$ cat config.mk
export PLATFORM = asap7
export DESIGN_NAME = fetch_stage
export DESIGN_NICKNAME = d
export VERILOG_FILES = /design/src/rtl/fetch_stage_pkg.sv /design/src/rtl/fetch_stage_if_id_reg.sv /design/src/rtl/fetch_stage.sv
export SDC_FILE = /design/constraint.sdc
export NUM_CORES = 1
export LEC_CHECK = 0
export BUFFER_PORTS_ARGS = -buffer_cell BUFx2_ASAP7_75t_R
export CAP_MARGIN = 0
export CORE_MARGIN = 1
export CORE_UTILIZATION = 40
export CORNER = TC
export DETAILED_ROUTE_END_ITERATION = 6
export GPL_TIMING_DRIVEN = 0
export PLACE_DENSITY = 0.68
export SLEW_MARGIN = 30
export SYNTH_ARGS = -nofsm -noshare
export SYNTH_HDL_FRONTEND = slang
export SYNTH_HIERARCHICAL = 1
export SYNTH_MINIMUM_KEEP_SIZE = 0
export SYNTH_SLANG_ARGS = --single-unit
$ cat constraint.sdc
# times in ps, capacitances in fF
create_clock -name clk -period 850 [get_ports clk]
set_clock_uncertainty 5 [all_clocks]
set_input_delay 170 -clock clk [delete_from_list [all_inputs] [get_ports clk]]
set_output_delay 170 -clock clk [all_outputs]
set_load 2 [all_outputs]
$ cat src/rtl/fetch_stage_pkg.sv
// -----------------------------------------------------------------------------
// fetch_stage_pkg
// Shared definitions for the instruction-fetch stage of the 16-bit CPU:
//   WORD_SIZE      - instruction / address / PC width
//   BUBBLE_INST    - value held in IF/ID after reset (meaningful only with valid)
//   fetch_state_t  - fetch FSM encodings FS_REQ, FS_HOLD, FS_HALTED
// -----------------------------------------------------------------------------
package fetch_stage_pkg;

    localparam int          WORD_SIZE   = 16;
    localparam logic [15:0] BUBBLE_INST = 16'h0000;

    typedef enum logic [1:0] {
        FS_REQ    = 2'd0,   // request outstanding to the I-cache
        FS_HOLD   = 2'd1,   // fetched word buffered while decode is stalled
        FS_HALTED = 2'd2    // fetch stopped; only reset leaves this state
    } fetch_state_t;

endpackage

$ cat src/rtl/fetch_stage_if_id_reg.sv
// -----------------------------------------------------------------------------
// if_id_reg
// IF/ID pipeline register with load / hold / flush controls.
// Ports:
//   clk, reset_n        - clock, synchronous active-low reset
//   load                - capture load_inst / load_pc1 and mark valid
//   flush               - invalidate (inst/pc1 are kept; valid qualifies them)
//   load_inst, load_pc1 - incoming instruction and its address + 1
//   valid, inst, pc1    - registered IF/ID contents
// flush has priority over load; with neither asserted all fields hold.
// -----------------------------------------------------------------------------
module if_id_reg #(
    parameter int W = 16
) (
    input  logic         clk,
    input  logic         reset_n,
    input  logic         load,
    input  logic         flush,
    input  logic [W-1:0] load_inst,
    input  logic [W-1:0] load_pc1,
    output logic         valid,
    output logic [W-1:0] inst,
    output logic [W-1:0] pc1
);
    import fetch_stage_pkg::*;

    logic         valid_reg;
    logic [W-1:0] inst_reg;
    logic [W-1:0] pc1_reg;

    always_ff @(posedge clk) begin
        if (!reset_n) begin
            valid_reg <= 1'b0;
            inst_reg  <= W'(BUBBLE_INST);
            pc1_reg   <= '0;
        end else if (flush) begin
            valid_reg <= 1'b0;
        end else if (load) begin
            valid_reg <= 1'b1;
            inst_reg  <= load_inst;
            pc1_reg   <= load_pc1;
        end
    end

    assign valid = valid_reg;
    assign inst  = inst_reg;
    assign pc1   = pc1_reg;

endmodule

$ cat src/rtl/fetch_stage.sv
// -----------------------------------------------------------------------------
// fetch_stage
// Instruction-fetch stage: owns the PC, handshakes with the I-cache
// (i_req / i_ready), buffers a word while decode is stalled, and feeds the
// IF/ID register. Handles redirects (highest priority) and halt.
// Ports:
//   clk, reset_n             - clock, synchronous active-low reset
//   i_req, i_addr            - fetch request / address to the I-cache
//   i_data, i_ready          - returned word, completion strobe
//   stall_id                 - decode cannot accept a new instruction
//   redirect, redirect_pc    - taken branch/jump and its target
//   halt                     - stop fetching until reset
//   if_id_valid/inst/pc1     - IF/ID register contents
//   opcode, func_code        - slices of if_id_inst for the control unit
//   fetch_count              - valid IF/ID loads (only with FETCH_PERF_EN)
// Build option: define FETCH_PERF_EN to add the fetch_count port/counter.
// -----------------------------------------------------------------------------
module fetch_stage #(
    parameter int                            WORD_SIZE = fetch_stage_pkg::WORD_SIZE,
    parameter logic [WORD_SIZE-1:0]          RESET_PC  = '0
) (
    input  logic                 clk,
    input  logic                 reset_n,
    output logic                 i_req,
    output logic [WORD_SIZE-1:0] i_addr,
    input  logic [WORD_SIZE-1:0] i_data,
    input  logic                 i_ready,
    input  logic                 stall_id,
    input  logic                 redirect,
    input  logic [WORD_SIZE-1:0] redirect_pc,
    input  logic                 halt,
    output logic                 if_id_valid,
    output logic [WORD_SIZE-1:0] if_id_inst,
    output logic [WORD_SIZE-1:0] if_id_pc1,
    output logic [3:0]           opcode,
    output logic [5:0]           func_code
`ifdef FETCH_PERF_EN
    ,
    output logic [WORD_SIZE-1:0] fetch_count
`endif
);
    import fetch_stage_pkg::*;

    fetch_state_t         state_reg;
    logic [WORD_SIZE-1:0] pc_reg;
    // discard_reg: the cache is still working on an address abandoned by a
    // redirect; its response is dropped and stale_addr_reg keeps i_addr stable
    // until the cache completes it.
    logic                 discard_reg;
    logic [WORD_SIZE-1:0] stale_addr_reg;
    logic [WORD_SIZE-1:0] hold_inst_reg;
    logic [WORD_SIZE-1:0] hold_pc1_reg;

    logic [WORD_SIZE-1:0] pc_plus1;
    logic                 ifid_load;
    logic                 ifid_flush;
    logic [WORD_SIZE-1:0] ifid_inst_next;
    logic [WORD_SIZE-1:0] ifid_pc1_next;

    assign pc_plus1 = pc_reg + 1'b1;   // wraps modulo 2^WORD_SIZE

    assign i_req  = (state_reg == FS_REQ);
    assign i_addr = discard_reg ? stale_addr_reg : pc_reg;

    // IF/ID control. When decode is free and nothing arrives, a bubble is
    // inserted so an instruction is never consumed twice.
    always_comb begin
        ifid_load      = 1'b0;
        ifid_flush     = 1'b0;
        ifid_inst_next = i_data;
        ifid_pc1_next  = pc_plus1;
        if (state_reg != FS_HALTED) begin
            if (redirect || halt) begin
                ifid_flush = 1'b1;
            end else if (state_reg == FS_HOLD) begin
                if (!stall_id) begin
                    ifid_load      = 1'b1;
                    ifid_inst_next = hold_inst_reg;
                    ifid_pc1_next  = hold_pc1_reg;
                end
            end else if (!stall_id) begin
                if (i_ready && !discard_reg) begin
                    ifid_load = 1'b1;
                end else begin
                    ifid_flush = 1'b1;
                end
            end
        end
    end

    // Fetch FSM, PC, discard and holding register.
    always_ff @(posedge clk) begin
        if (!reset_n) begin
            state_reg      <= FS_REQ;
            pc_reg         <= RESET_PC;
            discard_reg    <= 1'b0;
            stale_addr_reg <= RESET_PC;
            hold_inst_reg  <= '0;
            hold_pc1_reg   <= '0;
        end else begin
            case (state_reg)
                FS_HALTED: begin
                    state_reg <= FS_HALTED;
                end
                default: begin
                    if (redirect) begin
                        pc_reg    <= redirect_pc;
                        state_reg <= FS_REQ;
                        if (state_reg == FS_REQ && !i_ready) begin
                            discard_reg <= 1'b1;
                            // a second redirect during the same miss keeps
                            // the address the cache is actually serving
                            if (!discard_reg) begin
                                stale_addr_reg <= pc_reg;
                            end
                        end else begin
                            discard_reg <= 1'b0;
                        end
                    end else if (halt) begin
                        state_reg   <= FS_HALTED;
                        discard_reg <= 1'b0;
                    end else if (state_reg == FS_HOLD) begin
                        if (!stall_id) begin
                            state_reg <= FS_REQ;
                        end
                    end else if (i_ready) begin
                        if (discard_reg) begin
                            discard_reg <= 1'b0;
                        end else begin
                            pc_reg <= pc_plus1;
                            if (stall_id) begin
                                hold_inst_reg <= i_data;
                                hold_pc1_reg  <= pc_plus1;
                                state_reg     <= FS_HOLD;
                            end
                        end
                    end
                end
            endcase
        end
    end

    if_id_reg #(
        .W(WORD_SIZE)
    ) u_if_id_reg (
        .clk       (clk),
        .reset_n   (reset_n),
        .load      (ifid_load),
        .flush     (ifid_flush),
        .load_inst (ifid_inst_next),
        .load_pc1  (ifid_pc1_next),
        .valid     (if_id_valid),
        .inst      (if_id_inst),
        .pc1       (if_id_pc1)
    );

    // Raw slices; consumers qualify them with if_id_valid.
    assign opcode    = if_id_inst[WORD_SIZE-1 -: 4];
    assign func_code = if_id_inst[5:0];

`ifdef FETCH_PERF_EN
    logic [WORD_SIZE-1:0] count_reg;

    always_ff @(posedge clk) begin
        if (!reset_n) begin
            count_reg <= '0;
        end else if (ifid_load) begin
            count_reg <= count_reg + 1'b1;
        end
    end

    assign fetch_count = count_reg;
`endif

endmodule

; ---- After elaboration in Yosys (flattened, before gate mapping)
; Cells that the tools add are included.
[word_totals]
regBits = 100
in_bits = 38
[op_classes]
eq_ne = 11
bitwise = 7
reduce_logical = 21
n_mux = 38
addsub = 1
[ops]
columns = operator, n
row1 = 16-bit 2-to-1 mux, 14
row2 = "16-bit by 1-bit adder with 16-bit output, second input constant", 1
row3 = 1-bit 2-to-1 mux, 16
row4 = 2-bit 2-to-1 mux, 8
row5 = "2-bit != test, second input constant", 5
row6 = 5-bit nonzero test, 2
row7 = 4-bit AND reduction, 2
row8 = 1-bit NOT, 7
row9 = 3-bit AND reduction, 2
row10 = 6-bit AND reduction, 1
row11 = 2-bit nonzero test, 3
row12 = "5-bit by 3-bit != test with 1-bit output, second input constant", 1
row13 = "5-bit by 4-bit != test with 1-bit output, second input constant", 1
row14 = 5-bit AND reduction, 1
row15 = 4-bit OR reduction, 1
row16 = "3-bit != test, second input constant", 1
row17 = 3-bit nonzero test, 1
row18 = "2-bit by 1-bit == test with 1-bit output, second input constant", 1
row19 = "2-bit == test, second input constant", 1
row20 = 1-bit logical AND, 2
row21 = 1-bit zero test, 2
row22 = 2-bit zero test, 1
row23 = "2-bit by 1-bit != test with 1-bit output, second input constant", 1
row24 = 2-bit AND reduction, 1
row25 = other kinds (2), 2

; ---- Depth between registers and ports, before layout
[depth]
depth_word = 9
depth_mapped = 9
ltp_nobuf = 7

; ---- By module
; Netlist, hierarchy kept.
[modules_own_cells]
columns = module, area_per_inst_um2, cells_each, instances
row1 = fetch_stage, 56.279, 470, 1
row2 = if_id_reg, 19.173, 147, 1

; ---- Worst setup path after synthesis
; OpenSTA, ideal clock, no wires.
[synth_path]
path_type = in2reg
start = input halt
end = register u_if_id_reg.inst_reg[10] (netlist: u_if_id_reg/inst[10])
cell_stages = 7
arrival_time_ps = 370.0
setup_ps = 17.6
t_required_ps = 827.4
setup_slack_ps = 457.4
path_cell_list = OR5x1 > BUFx2 > BUFx2 > NOR2x1 > AO21x1 > AND3x1 > OA21x2
[synth_rtl]
columns = item, line
row1 = start: declaration, fetch_stage.sv:31  ; input logic halt,
row2 = 1-bit logical OR, fetch_stage.sv:73  ; if (redirect || halt) begin
row3 = 16-bit 2-to-1 mux, fetch_stage.sv:73
row4 = 16-bit 2-to-1 mux, fetch_stage.sv:72  ; if (state_reg != FS_HALTED) begin
row5 = named net ifid_inst_next[10], fetch_stage.sv:57  ; logic [WORD_SIZE-1:0] ifid_inst_next;
row6 = end signal: assignment, fetch_stage_if_id_reg.sv:34  ; inst_reg <= W'(BUBBLE_INST);
row7 = end signal: assignment, fetch_stage_if_id_reg.sv:40  ; inst_reg <= load_inst;
row8 = end: declaration, fetch_stage_if_id_reg.sv:28  ; logic [W-1:0] inst_reg;
; The timed path passes the listed nets, and every way through them passes these cells.
; A chain may end at the register's enable or synchronous reset.

; ---- Worst setup path after layout
[layout_path]
start = register discard_reg
end = output i_addr[15]
[layout_between]
elab_chain_cells = 1
[layout_lines]
columns = item, line
row1 = start: declaration, fetch_stage.sv:49  ; logic discard_reg;
row2 = start signal: assignment, fetch_stage.sv:96  ; discard_reg <= 1'b0;
row3 = start signal: assignment, fetch_stage.sv:110  ; discard_reg <= 1'b1;
row4 = start signal: assignment, fetch_stage.sv:117  ; discard_reg <= 1'b0;
row5 = 16-bit 2-to-1 mux, n/a
row6 = end: declaration, fetch_stage.sv:25  ; output logic [WORD_SIZE-1:0] i_addr,
; Every way passes these cells.

==> impl_metrics.ini <==
[detailed_routing]
drt-initial-drc-count = 147
viasPerCell = 6.76
wl_m2_um = 679
routed_wl_um = 1610
wl_per_cell_um = 1.95
num_vias = 5600
drc_errors = 0
firstDrtPassIters = 4
wl_m4_um = 154
m3_length_um = 735
ant_nets = 0

[setup_path]
reg2reg_slack_ps = 463
crit_buf_inv = 3
crit_end = i_addr[15]
worst-setup-path-type = register to primary output
cp.required_ps = 675
r2r-end = u_if_id_reg/pc1[15]
slowest_delay_ps = 52
critPathTopFamily = buffers and inverters
critPathCaptureType = primary output
critPathLaunch = discard_reg
cp_max_fo = 10
r2r-start = pc_reg[2]
critPathLaunchType = register
crit_cells = 5
path_common_cell = BUFx2
arrival_ps = 266
worst-r2r-cell-count = 8
cp_slowest_cell = DFFHQNx1
cp_cell_sequence = BUFx2 > BUFx2 > NAND2x1 > OA21x2 > BUFx2

[min_path]
hold_path_depth = 2
min-delay-start = u_if_id_reg/pc1[4]
holdCritPathClass = register to register

[floorplan]
fp.coreArea_sq_um = 184
rows = 50
die_w_um = 15.7
die_y_um = 15.7
io_pins = 98
dieArea_sq_um = 248
initial_core_util_pct = 40.9

[sta]
slew_violations = 0
fin_crit_sh_pct = 51.8
layout_setup_ws_ps = 409
relSlewSlack_pct = 64.3
fmax_mhz = 2270
rsz0062_at_grt = no
tightest_slew_ps = 114
period_minus_slack_ps = 441
setup_viol = 0
whs_ps = 70.2
tns_ps = 0
finalHoldViolCount = 0

[logic_synthesis]
synth_area_per_cell_sq_um = 0.122
synth_cells = 617
synth_warnings = 33
ys_types = 28
synth_area_sq_um = 75.5
ys_ff_latch = 100
synth_largest_area_cell = DFFHQNx1
synth.most_common_cell = DFFHQNx1
synth_common_cells = DFFHQNx1 (100), OA211x2 (83), NAND2x1 (71), INVx1 (70), AO21x1 (58)
async_flop_share_pct = 0
synth_area_leaders = DFFHQNx1 (39%), OA211x2 (13%), NAND2x1 (8.2%)
syn_nets = 655
ys.flop_type = DFFHQNx1
yosysSeqAreaShare_pct = 38.6
synth_top_area_share_pct = 38.6

[clocking]
htreeDepth = 3
cts_tree = done
cts_sinks = 100
cts_made_buffers = 9
clk_pin_slew_ps = 31
postCtsHoldBufs = 0
cts-root-buf = BUFx4
clockBufferDepth = 2
clock_latency_ps = 68
cts_resized = 0
cts_setup_buffers = 0

[grt]
grt_pass1_vias = 5374
track_usage_pct = 8.11
grt_first_pass_wirelength_um = 2610
grt_max_degree = 17
gr-total-overflow = 0

[power]
power_density_mw_per_mm2 = 3430
ir_worst_vdd_mv = 1.33
power_uw = 300
p_leak_uw = 0.0826

[finish]
areaGrowthSynthToFinish_pct = 16.0
fin_nets = 763
antennaDiodeCount = 0
drive_above_1_share_pct = 43.6

[outcome]
status = finished, final reports clean

[place]
portBuffers = 97
pre_cts_slack_ps = 400
globalplace.congestion = 0.555
dp_hpwl_um = 1270

[job]
drv_cap = 0
[tightest hold or removal path, stage by stage (launching register included)]
cell and delay (ps):
DFFHQNx1 51, INVx1 10, OA211x2 31
[cell type report]
cell class | count | area (sq um)
Fill cell | 936 | 96.9
Multi-Input combinational cell | 388 | 38.4
Sequential cell | 100 | 29.2
Timing Repair Buffer | 97 | 7.07
Buffer | 58 | 4.78
Inverter | 71 | 3.15
Tap cell | 100 | 2.92
Clock buffer | 12 | 1.59
Clock inverter | 3 | 0.510
[cell families (layout without fill, tap and decap cells)]
logic type                after synthesis  in the layout  share of synthesized area, %
DFF                                   100            100                          38.6
AOI/OAI and AO/OA                     178            178                          24.9
buffers and inverters                 129            241                          10.5
xor gates and xnor gates               12             12                          2.55
and+or+nand+nor                       198            198                          23.4
[cells in the final DEF (no fill, tap or decap)]
cell / n
BUFx2: 143
DFFHQNx1: 100
OA211x2: 83
NAND2x1: 71
INVx1: 70
AO21x1: 58
OR3x1: 37
NOR2x1: 35
OA21x2: 22
AND2x2: 21
AND3x1: 16
XOR2x2: 10
BUFx4: 9
OAI21x1: 7
BUFx6f: 6
AND4x1: 5
BUFx3: 5
OR5x1: 4
OR2x2: 3
OR4x2: 3
OR4x1: 3
AO21x2: 3
BUFx4f: 3
XNOR2x2: 2
AOI21x1: 2
AOI211x1: 1
AO32x1: 1
AO221x1: 1
INVx6: 1
CKINVDCx5p33: 1
BUFx24: 1
INVx3: 1
INVx4: 1
[layer usage]
| layer | global-route usage [%] | up-vias | share of wire, % |
|---|---|---|---|
| M7 | 0 | - | 0 |
| M6 | 0 | 0 | 0 |
| M5 | 1.88 | 0 | 2.7 |
| M4 | 3.02 | 51 | 9.5 |
| M3 | 15.5 | 290 | 46 |
| M2 | 19.2 | 2966 | 42 |
| M1 | - | 2293 | - |
[how the worst min path moves through the flow]
stage	end	slack [ps]
after floorplan	hold_pc1_reg[10]	69
after global placement	u_if_id_reg/inst[6]	71
after detailed placement	hold_pc1_reg[9]	71
after CTS	u_if_id_reg/pc1[4]	70
after global routing	u_if_id_reg/pc1[13]	72
final	u_if_id_reg/pc1[4]	70
[where the power goes]
group	internal, uW	switching [uW]	total (uW)
clock network	37.3	48.0	85.4
registers	147	5.65	153
logic	31.0	30.8	61.9
[stage by stage]
stage	std cells	util, %	instance area (sq um)
detailed placement	814	46.3	85.4
global route	829	47.5	87.5
global placement	814	46.3	85.4
floorplan	617	-	75.5
CTS	829	47.5	87.5
finish	829	47.5	87.5
(Power assumes the default switching activity.)
